**config.mk**
```make
export PLATFORM = asap7
export DESIGN_NAME = wb_stage
export DESIGN_NICKNAME = d
export VERILOG_FILES = /design/src/rtl/wb_stage.sv
export SDC_FILE = /design/constraint.sdc
export NUM_CORES = 1
export LEC_CHECK = 0
export BUFFER_PORTS_ARGS = -buffer_cell BUFx4_ASAP7_75t_R
export CORE_UTILIZATION = 28
export CORNER = BC
export DETAILED_ROUTE_END_ITERATION = 10
export SETUP_SLACK_MARGIN = 20.0
export SKIP_LAST_GASP = 1
export SYNTH_ARGS = -nofsm -noshare
export SYNTH_HDL_FRONTEND = slang
export SYNTH_SLANG_ARGS = --single-unit
```
**constraint.sdc**
```tcl
# times in ps, capacitances in fF
create_clock -name clk -period 230 [get_ports clk]
set_input_delay 11.5 -clock clk [delete_from_list [all_inputs] [get_ports clk]]
set_output_delay 11.5 -clock clk [all_outputs]
set_load 2 [all_outputs]
```
**src/rtl/wb_stage.sv**
```systemverilog
// Write-back stage: commits ALU/link results in one cycle and waits for load data,
// extracting and extending sub-word loads before the register-file write.
module wb_stage (
    input  logic        clk,
    input  logic        reset,
    input  logic        in_valid,
    output logic        in_ready,
    input  logic        in_reg_write,
    input  logic [4:0]  in_rd,
    input  logic [1:0]  in_wb_sel,
    input  logic [31:0] in_alu_result,
    input  logic [31:0] in_pc_plus4,
    input  logic [2:0]  in_funct3,
    input  logic [1:0]  in_addr_lo,
    input  logic        mem_rvalid,
    input  logic [31:0] mem_rdata,
    output logic        regWrite,
    output logic [4:0]  writeReg,
    output logic [31:0] writeData,
    output logic        pending_valid,
    output logic [4:0]  pending_rd,
    output logic        load_err
);

    typedef enum logic [1:0] {
        IDLE      = 2'd0,
        WAIT_LOAD = 2'd1,
        COMMIT    = 2'd2
    } state_t;

    state_t      state_q, state_d;
    logic        reg_write_q, reg_write_d;
    logic [4:0]  rd_q, rd_d;
    logic [1:0]  wb_sel_q, wb_sel_d;
    logic [2:0]  funct3_q, funct3_d;
    logic [1:0]  addr_lo_q, addr_lo_d;
    logic [31:0] alu_result_q, alu_result_d;
    logic [31:0] pc_plus4_q, pc_plus4_d;
    logic [4:0]  write_reg_q, write_reg_d;
    logic [31:0] write_data_q, write_data_d;
    logic        reg_wr_out_q, reg_wr_out_d;
    logic        load_err_q, load_err_d;
    logic        pending_valid_q, pending_valid_d;
    logic        in_ready_q, in_ready_d;
    logic        accept_s;
    logic        will_write_s;

    // Misaligned or unsupported load encodings are rejected before any memory wait.
    function automatic logic load_bad(input logic [2:0] f3, input logic [1:0] lo);
        logic bad;
        case (f3)
            3'b000, 3'b100: bad = 1'b0;
            3'b001, 3'b101: bad = lo[0];
            3'b010:         bad = (lo != 2'b00);
            default:        bad = 1'b1;
        endcase
        return bad;
    endfunction

    function automatic logic [31:0] load_extract(input logic [31:0] word,
                                                 input logic [2:0]  f3,
                                                 input logic [1:0]  lo);
        logic [7:0]  byte_v;
        logic [15:0] half_v;
        logic [31:0] res;
        byte_v = word[8*lo +: 8];
        half_v = lo[1] ? word[31:16] : word[15:0];
        case (f3)
            3'b000:  res = {{24{byte_v[7]}}, byte_v};
            3'b100:  res = {24'h000000, byte_v};
            3'b001:  res = {{16{half_v[15]}}, half_v};
            3'b101:  res = {16'h0000, half_v};
            default: res = word;
        endcase
        return res;
    endfunction

    assign accept_s     = in_valid && in_ready_q;
    assign will_write_s = in_reg_write && (in_rd != 5'd0);

    // Next-state and registered-output computation.
    always_comb begin
        state_d         = state_q;
        reg_write_d     = reg_write_q;
        rd_d            = rd_q;
        wb_sel_d        = wb_sel_q;
        funct3_d        = funct3_q;
        addr_lo_d       = addr_lo_q;
        alu_result_d    = alu_result_q;
        pc_plus4_d      = pc_plus4_q;
        write_reg_d     = write_reg_q;
        write_data_d    = write_data_q;
        reg_wr_out_d    = 1'b0;
        load_err_d      = 1'b0;
        pending_valid_d = pending_valid_q;
        case (state_q)
            WAIT_LOAD: begin
                if (mem_rvalid) begin
                    state_d      = COMMIT;
                    write_reg_d  = rd_q;
                    write_data_d = load_extract(mem_rdata, funct3_q, addr_lo_q);
                    reg_wr_out_d = reg_write_q && (rd_q != 5'd0);
                end else begin
                    state_d = WAIT_LOAD;
                end
            end
            default: begin
                if (accept_s) begin
                    reg_write_d  = in_reg_write;
                    rd_d         = in_rd;
                    wb_sel_d     = in_wb_sel;
                    funct3_d     = in_funct3;
                    addr_lo_d    = in_addr_lo;
                    alu_result_d = in_alu_result;
                    pc_plus4_d   = in_pc_plus4;
                    if (in_wb_sel != 2'b01) begin
                        state_d         = COMMIT;
                        write_reg_d     = in_rd;
                        write_data_d    = (in_wb_sel == 2'b10) ? in_pc_plus4 : in_alu_result;
                        reg_wr_out_d    = will_write_s;
                        pending_valid_d = will_write_s;
                    end else if (load_bad(in_funct3, in_addr_lo)) begin
                        // Faulting load still occupies a COMMIT slot but writes nothing.
                        state_d         = COMMIT;
                        write_reg_d     = in_rd;
                        load_err_d      = 1'b1;
                        pending_valid_d = 1'b0;
                    end else begin
                        state_d         = WAIT_LOAD;
                        pending_valid_d = will_write_s;
                    end
                end else begin
                    state_d         = IDLE;
                    pending_valid_d = 1'b0;
                end
            end
        endcase
        in_ready_d = (state_d != WAIT_LOAD);
    end

    // State and output registers with synchronous reset.
    always_ff @(posedge clk) begin
        if (reset) begin
            state_q         <= IDLE;
            reg_write_q     <= 1'b0;
            rd_q            <= 5'd0;
            wb_sel_q        <= 2'b00;
            funct3_q        <= 3'b000;
            addr_lo_q       <= 2'b00;
            alu_result_q    <= 32'h0000_0000;
            pc_plus4_q      <= 32'h0000_0000;
            write_reg_q     <= 5'd0;
            write_data_q    <= 32'h0000_0000;
            reg_wr_out_q    <= 1'b0;
            load_err_q      <= 1'b0;
            pending_valid_q <= 1'b0;
            in_ready_q      <= 1'b1;
        end else begin
            state_q         <= state_d;
            reg_write_q     <= reg_write_d;
            rd_q            <= rd_d;
            wb_sel_q        <= wb_sel_d;
            funct3_q        <= funct3_d;
            addr_lo_q       <= addr_lo_d;
            alu_result_q    <= alu_result_d;
            pc_plus4_q      <= pc_plus4_d;
            write_reg_q     <= write_reg_d;
            write_data_q    <= write_data_d;
            reg_wr_out_q    <= reg_wr_out_d;
            load_err_q      <= load_err_d;
            pending_valid_q <= pending_valid_d;
            in_ready_q      <= in_ready_d;
        end
    end

    assign in_ready      = in_ready_q;
    assign regWrite      = reg_wr_out_q;
    assign writeReg      = write_reg_q;
    assign writeData     = write_data_q;
    assign pending_valid = pending_valid_q;
    assign pending_rd    = rd_q;
    assign load_err      = load_err_q;

endmodule

```
After elaboration in Yosys (flattened, before gate mapping)

Index checks and enable logic that the tools add are counted.

Reductions and logical operators: 17
Multiplexer cells: 29
Eq/ne operators: 12
Shift operators: 1
Bitwise operators: 2

Operators by type and width:

| kind               | number |
|---|---|
| $mux 32            | 5 |
| $pmux 32 s4        | 1 |
| $shiftx 32x6->8    | 1 |
| $mux 5             | 5 |
| $mux 16            | 1 |
| $eq 3x3->1 const B | 4 |
| $mux 1             | 11 |
| $mux 2             | 5 |
| $reduce_bool 5->1  | 2 |
| $eq 3x1->1 const B | 2 |
| $logic_not 3->1    | 2 |
| $reduce_and 3->1   | 2 |
| $reduce_bool 2->1  | 3 |
| $ne 2x1->1 const B | 2 |
| $reduce_or 2->1    | 2 |
| $reduce_or 4->1    | 1 |
| $eq 3x2->1 const B | 1 |
| $logic_and 1x1->1  | 3 |
| $pmux 1 s3         | 1 |
| $reduce_bool 3->1  | 1 |
| $eq 2x1->1 const B | 1 |
| $eq 2x2->1 const B | 1 |
| $ne 2x2->1 const B | 1 |
| $not 1->1          | 2 |
| $reduce_and 2->1   | 1 |

Logic and storage cells: 72
Bits in registers: 54

Depth between registers and ports, before layout

Gate-level depths: netlist (run 1).

Depth after elaboration: 11
Gate-level depth with buffers: 7

Least setup slack after synthesis (run 1)

Ideal clock, no wire load.

Path kind: reg2reg
From: register state_q[0]
To: register write_data_q[6], in the netlist writeData[6]
Setup slack: 41.5 ps
Setup time: 15.1 ps
Required time: 214.9 ps
Arrival time: 173.5 ps
Period minus slack after synthesis: 188.5 ps
Stages on the path, launching flop included: 8
Cells stage by stage: DFFHQNx1 > INVx2 > BUFx6f > AO211x2 > OA21x2 > BUFx2 > AND2x2 > OA21x2

Word-level cells in the longest chain between the ends: 3
Elaborated cells between the ends (all ways): 6
Classes of those cells: eq/ne: 2; mux: 1; reduce/logical: 3

Ends and longest elaborated chain:

| element                                                          | line | source |
|---|---|---|
| from (decl)                                                      | 31   | `state_t state_q, state_d;` |
| from (signal assigned)                                           | 159  | `state_q <= state_d;` |
| $eq 2x1->1 (*)                                                   | 96   | `case (state_q)` |
| $ne 2x2->1 (no line) / $reduce_bool 2->1 (equally long branches) | -    |  |
| $reduce_and 3->1 (no line)                                       | -    |  |
| to (signal assigned)                                             | 168  | `write_data_q <= write_data_d;` |
| to (decl)                                                        | 40   | `logic [31:0] write_data_q, write_data_d;` |

Mark *: on every way between the ends. The rest lies on a longest branch, timed or not.
A chain may end at the register's enable or synchronous reset.

Worst setup path after layout (run 1)

From: register state_q[1]
To: register write_reg_q[0], in the netlist writeReg[0]

Word-level cells in the longest chain between the ends: 3
Elaborated cells between the ends (all ways): 6
Classes of those cells: eq/ne: 2; mux: 1; reduce/logical: 3

Ends and longest elaborated chain:

| element                                      | line | source |
|---|---|---|
| $eq 2x1->1 (*)                               | 96   |  |
| $ne 2x2->1 (no line) (tied with other cells) | -    |  |
| $reduce_and 3->1 (no line)                   | -    |  |
| to (signal assigned)                         | 167  | `write_reg_q <= write_reg_d;` |
| to (decl)                                    | 39   | `logic [4:0] write_reg_q, write_reg_d;` |

Marked as above.

==> reports/results.ini, run 1 <==
[critical_path]
worstPathArrival_ps=252
critPathMaxStageDelay_ps=54
setup.worst_path.start_class=flip-flop
worst-endpoint-required_ps=276
end_kind=flip-flop
critical_path_peak_fanout=11
max_stage_delay_cell_worst_path=DFFHQNx2
critical_path.cell_chain=AO211x2, BUFx3, OAI21x1, OA211x2, OA21x2
critical_path_class=reg2reg

[timing]
totalNegativeSetupSlack_ps=0
timing.clock.skew_ps=4.594
tightestPinTransition_ps=83.83
worst_slew_margin_rel_pct=73.80
timing.final.crit_period_ps=206.1
period_share_pct=89.60
grt_setup_unrepaired=true
finalSetupViolCount=0
max_slew_violation_total_from_the_final_report=0
highest_attainable_clock_frequency_mhz=4852
final_hold_viol_count=0

[floorplan]
initial_core_util_pct=28.62
die_y_um=16.03
num_io_pins=159
die-area_um2=257.0
fp.coreArea_um2=192.6
row_count=51
die-width_um=16.03

[power_and_ir_drop]
leakagePower_nw=48.66
p_sw_share_pct=28.33
total_switching_power_uw=293.5
power.ir.vdd_worst_mv=3.903
p_int_uw=742.6
combinationalPowerShare_pct=35.1
seq_power_share_pct=38.7
pwr_density_cell_nw_per_um2=13860
share_clk_of_total_power_pct=26.2

[synth]
share_of_the_synthesized_area_in_the_top_cell_type_pct=28.56
syn_area_um2=55.13
synth_compound_gate_area_share_pct=35.76
async_reset_ff_share_pct=0
yosysWarningCount=1
ys_types=30
post_synth_fa_ha_maj_area_fraction_pct=0
netlist.top_cell.by_area=DFFHQNx1
postSynthRegisterBits=54
postSynthAreaPerCell_um2=0.1141
synth_comb_area_leader=compound AO/OA/AOI/OAI gates
largest_cells_by_area_after_synthesis=DFFHQNx1 (29%), OA211x2 (9.3%), AND2x2 (8.7%), AO21x1 (7.1%), AO221x1 (6.1%)
synth_xor_area_share_pct=0
synth_flop_cell=DFFHQNx1
synth.most_common_cell=INVx1
synthSimpleGateAreaFrac_pct=24.60
ys_seq_area_share_pct=28.56
synth_cells=483
mappedNetlistNets=596
ys_top_cells_by_count=INVx1 (56), AND2x2 (55), DFFHQNx1 (54)

[final_layout]
stdcell_area_um2=74.78
fraction_of_layout_cells_with_a_size_suffix_above_1_pct=52.04
syn2layout_area_growth_pct=35.65
layout.nets=748
num_antenna_cells=0

[global_routing]
first_global_vias=5079
pin_count_of_the_biggest_net_entering_global_routing=33
grt_first_pass_wirelength_um=2715
globalRouteOverflowTotal=0
grt_util_all_layers_pct=8.274

[place]
dpl_cell_area_um2=72.24
port_buffer_count=158
detailedPlacementHpwl_um=1415
replace_congestion=0.5723

[cts]
numCtsBuffers=5
ctsRootBufferMaster=BUFx4
clock_latency_on_the_worst_skew_pair_ps=46
cts_setup_buffers=0
cts_max_level=2
clock-sinks=54
cts.clk_slew.worst_paths_ps=25
cts_max_path_buffers=2
tritoncts=built

[drt]
vias_per_cell=7.256
first_iter_violations=113
final_antenna_net_count=0
finalWirelength_um=1808
wl_per_cell_um=2.450
total_vias_in_the_final_route=5355
detail_route.drc_violations=0
drtPass1Iterations=4

[worst_hold_path]
hold_class=in2reg

[job]
maxCapViolCount=0

[status]
run_status=finished, final reports clean

==> cell type report <==
| type | instances | area (um^2) |
|---|---|---|
| clock buffer | 8 | 1.298 |
| fill | 942 | 117.8 |
| inverter | 58 | 2.581 |
| multi-input combinational | 326 | 33.39 |
| sequential | 54 | 15.78 |
| tap | 102 | 2.974 |
| timing repair buffer | 190 | 18.76 |
==> metrics by stage <==
stage / util, % / total power [mW] / setup WS (ps) / std cells / hold WS [ps]
2_1_floorplan: - / 0.6369 / 41.46 / 483 / 20.77
3_3_place_gp: 37.51 / 0.7687 / 14.86 / 714 / 29.41
3_5_place_dp: 37.51 / 0.7709 / 6.776 / 714 / 29.52
4_1_cts: 38.78 / 1.038 / 21.67 / 737 / 0.7611
5_1_grt: 38.83 / 1.062 / 17.95 / 738 / 0.001041
6_report: 38.83 / 1.036 / 23.92 / 738 / 0.8422
==> worst paths after layout <==
check	startpoint	to	slack, ps	depth (start not counted)
worst max-delay path	state_q[1]$_SDFF_PP0_	writeReg[0]$_SDFFE_PP0P_	24	5
worst min-delay path	in_alu_result[0]	writeData[0]$_SDFFE_PP0P_	0.8	4
worst max register to register	state_q[1]$_SDFF_PP0_	writeReg[0]$_SDFFE_PP0P_	24	5
worst min register to register	writeData[27]$_SDFFE_PP0P_	writeData[27]$_SDFFE_PP0P_	47	2
==> sequential cells by signal, indices dropped and copies added (netlist names) <==
name	cells
writeData	32
addr_lo_q	2
pending_rd	5
load_err	1
funct3_q	3
regWrite	1
pending_valid	1
in_ready	1
state_q	2
writeReg	5
reg_write_q	1
==> critical path, delay by kind of cell (launching register included) <==
kind | cells | cell delay, ps
buffers and inverters | 1 | 24
DFF | 1 | 54
AOI/OAI and AO/OA | 4 | 125
==> logic make-up (layout without fill, tap and decap cells) <==
group / count (synthesis) / in the layout
compound gates: 174 / 175
flops: 54 / 54
buf+inv: 104 / 256
simple gates: 151 / 151
==> metal layers <==
metal	share of wire, %	global-route usage (%)	wire (um)	vias up
M1	-	-	-	2051
M6	0	0	0	0
M4	10	2.540	180	107
M2	39	18.97	710	2766
M5	6.9	3.673	125	0
M3	44	15.32	792	431
M7	0	0	0	-
==> power groups by stage <==
stage	combinational [mW]	clock, mW	sequential [mW]
after CTS	0.364	0.273	0.401
after global routing	0.378	0.281	0.403
after floorplan	0.226	0	0.411
after detailed placement	0.357	0	0.414
final	0.364	0.272	0.401
after global placement	0.355	0	0.414
==> placed cells by master (no fill, tap or decap), types with 2 or more instances in the layout <==
cell type / synthesis / layout
AND2x2: 55 / 55
AND3x1: 30 / 30
AND4x1: 11 / 11
AO21x1: 45 / 45
AO221x1: 23 / 23
AO32x1: 23 / 23
AOI21x1: 12 / 12
AOI22x1: 5 / 5
BUFx2: 40 / 15
BUFx3: 4 / 16
BUFx4: 0 / 163
DFFHQNx1: 54 / 52
DFFHQNx2: 0 / 2
INVx1: 56 / 56
NAND2x1: 16 / 16
NOR2x1: 5 / 5
OA211x2: 44 / 44
OA21x2: 18 / 18
OAI21x1: 2 / 3
OR2x2: 9 / 9
OR3x1: 19 / 19
OR5x1: 2 / 2
==> what timing repair did <==
item	CTS	global route
endpoints found under the hold margin	10	1
gates resized for setup	0	2
setup endpoints to repair	27	28
hold buffers	14	1
gates cloned	1	0
Note: power is estimated with default switching activity, not from simulation.
==> inputs of run 2 (changes only) <==
--- a/config.mk
+++ b/config.mk
@@ -6,6 +6,7 @@
 export NUM_CORES = 1
 export LEC_CHECK = 0
 export BUFFER_PORTS_ARGS = -buffer_cell BUFx4_ASAP7_75t_R
+export CAP_MARGIN = 30
 export CORE_UTILIZATION = 28
 export CORNER = BC
 export DETAILED_ROUTE_END_ITERATION = 10
==> constraint.sdc (replaced) <==
# times in ps, capacitances in fF
create_clock -name clk -period 170 [get_ports clk]
set_input_delay 8.5 -clock clk [delete_from_list [all_inputs] [get_ports clk]]
set_output_delay 8.5 -clock clk [all_outputs]
set_load 2 [all_outputs]
==> run 2 against run 1 <==
The run now ends with negative setup slack unresolved. Clock power fell by 11%. Sequential power rose by 34%. Sequential share of layout area fell by 1.8 points. Setup slack got worse by 31 ps. Combinational power rose by 57%. Count of clock-buffer cells in the layout fell by 1. Clock skew fell by 1.9 ps. Power rose by 30%. Critical path depth rose by 1.
==> reports/results.ini, run 2 (synthesis results as in run 1) <==
[status]
run_status=finished, violations left
failing_checks=negative setup slack

[place]
detailedPlacementHpwl_um=1442
replace_congestion=0.5944
dpl_cell_area_um2=76.14
place_worst_setup_slack_ps=-17.52
dpl.cell_count=747
port_buffer_count=158

[drt]
first_iter_violations=189
m3_length_um=862
final_antenna_net_count=0
vias_per_cell=7.046
total_vias_in_the_final_route=5637
m2Wirelength_um=716
wl_per_cell_um=2.353
drtPass1Iterations=6
finalWirelength_um=1882
detail_route.drc_violations=0
detailroute.wirelength.m4_um=167

[critical_path]
worst-r2r-setup-slack_ps=-7
setup.worst_path.start_class=flip-flop
worstPathArrival_ps=223
end_kind=flip-flop
r2r-end=writeData[20]$_SDFFE_PP0P_
worst-endpoint-required_ps=216
r2r_start=addr_lo_q[0]$_SDFFE_PP0P_
cp_num_buf_inv=1
max_stage_delay_cell_worst_path=DFFHQNx1
critPathMaxStageDelay_ps=46
category_of_cells_accounting_for_the_largest_share_of_critical_path_delay=compound AO/OA/AOI/OAI gates
critical_path_peak_fanout=11
r2r_cells=6
critical_path.cell_chain=AND2x2, AO21x1, AO221x2, BUFx6f, OR3x1, AO32x1
critical_path_class=reg2reg

[power_and_ir_drop]
p_sw_share_pct=30.01
pwr_density_cell_nw_per_um2=16600
total_switching_power_uw=405.6
share_clk_of_total_power_pct=17.9
power.ir.vdd_worst_mv=4.499
p_int_uw=945.9
combinationalPowerShare_pct=42.3
leakagePower_nw=55.99
seq_power_share_pct=39.9
p_total_mw=1.352

[cts]
tritoncts=built
cts_max_level=2
clock_latency_on_the_worst_skew_pair_ps=46
cts.clk_slew.worst_paths_ps=22
clock-sinks=54
cts_max_path_buffers=2
ctsRootBufferMaster=BUFx4
numCtsBuffers=5

[final_layout]
final_cells=800
largest_register_ffs=32
sequential_cell_area_um2=15.75
multi_input_gate_area_um2=34.00
mostFrequentLayoutCell=BUFx4
stdcell_area_um2=81.40
post-route-util_pct=42.27
most-common-layout-cells=BUFx4 (163), INVx1 (56), DFFHQNx1 (54), AND2x2 (45), AO21x1 (45)
fillCellCount=983
num_antenna_cells=0
layout.nets=811
fraction_of_layout_cells_with_a_size_suffix_above_1_pct=56.59
syn2layout_area_growth_pct=47.66

[global_routing]
globalRouteOverflowTotal=0
pin_count_of_the_biggest_net_entering_global_routing=63
grt_util_all_layers_pct=8.532
grt_first_pass_wirelength_um=2766
first_global_vias=5254

[timing]
setup_ws_ps=-6.671
totalNegativeSetupSlack_ps=-124.5
highest_attainable_clock_frequency_mhz=5660
period_share_pct=103.9
timing.clock.skew_ps=2.722
grt_setup_unrepaired=true
finalSetupViolCount=25
max_slew_violation_total_from_the_final_report=0
timing.final.crit_period_ps=176.7
tightestPinTransition_ps=79.11
finalHoldWorstSlack_ps=2.482
worst_slew_margin_rel_pct=75.28
final_hold_viol_count=0

[floorplan]
die_y_um=16.03
fp.coreArea_um2=192.6
die-area_um2=257.0
die-width_um=16.03
num_io_pins=159
row_count=51
initial_core_util_pct=28.62

[worst_hold_path]
whs_endpoint=regWrite$_SDFF_PP0_
hold_start=in_wb_sel[0]
hold_class=in2reg
timing.hold.worst_path_depth=5

[job]
maxCapViolCount=0

## run 2: cell types whose count changed in the layout (fill, tap and decap cells not counted), moves of 2 or more
cell	before	now
AND2x2	55	45
AND2x4	0	10
BUFx2	15	32
BUFx3	16	43
BUFx6f	1	23
DFFHQNx1	52	54
DFFHQNx2	2	0
## run 2: per-layer routing
layer | global-route usage (%) | part of all wire (%)
M7 | 0 | 0
M2 | 18.87 | 38
M6 | 0 | 0
M4 | 2.450 | 8.9
M5 | 4.191 | 7.2
M3 | 16.23 | 46
## run 2: worst max-delay path by stage
stage                         startpoint                          to  slack (ps)  cells after the start
2_1_floorplan      state_q[0]$_SDFF_PP0_  writeData[11]$_SDFFE_PP0P_         -17                      7
3_3_place_gp   addr_lo_q[1]$_SDFFE_PP0P_   writeData[6]$_SDFFE_PP0P_         -14                      7
3_5_place_dp   addr_lo_q[1]$_SDFFE_PP0P_  writeData[29]$_SDFFE_PP0P_         -18                      6
4_1_cts        addr_lo_q[0]$_SDFFE_PP0P_  writeData[19]$_SDFFE_PP0P_          -6                      6
5_1_grt        addr_lo_q[1]$_SDFFE_PP0P_  writeData[20]$_SDFFE_PP0P_         -12                      7
6_report       addr_lo_q[0]$_SDFFE_PP0P_  writeData[20]$_SDFFE_PP0P_          -7                      6
## run 2: tightest hold or removal path, cell delays in order
cell     delay, ps
BUFx2           10
BUFx4           17
NAND2x1          8
NAND2x1         10
AOI21x1          7
## run 2: final cells by class
| class | count | area share (%) |
|---|---|---|
| Clock buffer | 7 | 0.8060 |
| Multi-Input combinational cell | 325 | 41.77 |
| Timing Repair Buffer | 254 | 31.24 |
| Tap cell | 102 | 3.654 |
| Inverter | 58 | 3.188 |
| Sequential cell | 54 | 19.34 |
## run 2: what timing repair did
action | in CTS | in global routing
resized for setup | 10 | 12
setup endpoints to repair | 43 | 51
setup buffers | 10 | 4
hold endpoints to repair | 11 | 0
pin swaps | 8 | 19
gates cloned | 2 | 4
hold buffers | 26 | 0
## run 2: power by group through the flow
stage          clock network, mW  logic [mW]  registers (mW)
3_3_place_gp                   0       0.525           0.558
3_5_place_dp                   0       0.527           0.558
6_report                   0.241       0.571           0.539
2_1_floorplan                  0       0.316           0.556
5_1_grt                    0.257       0.592           0.541
4_1_cts                    0.245       0.557           0.539
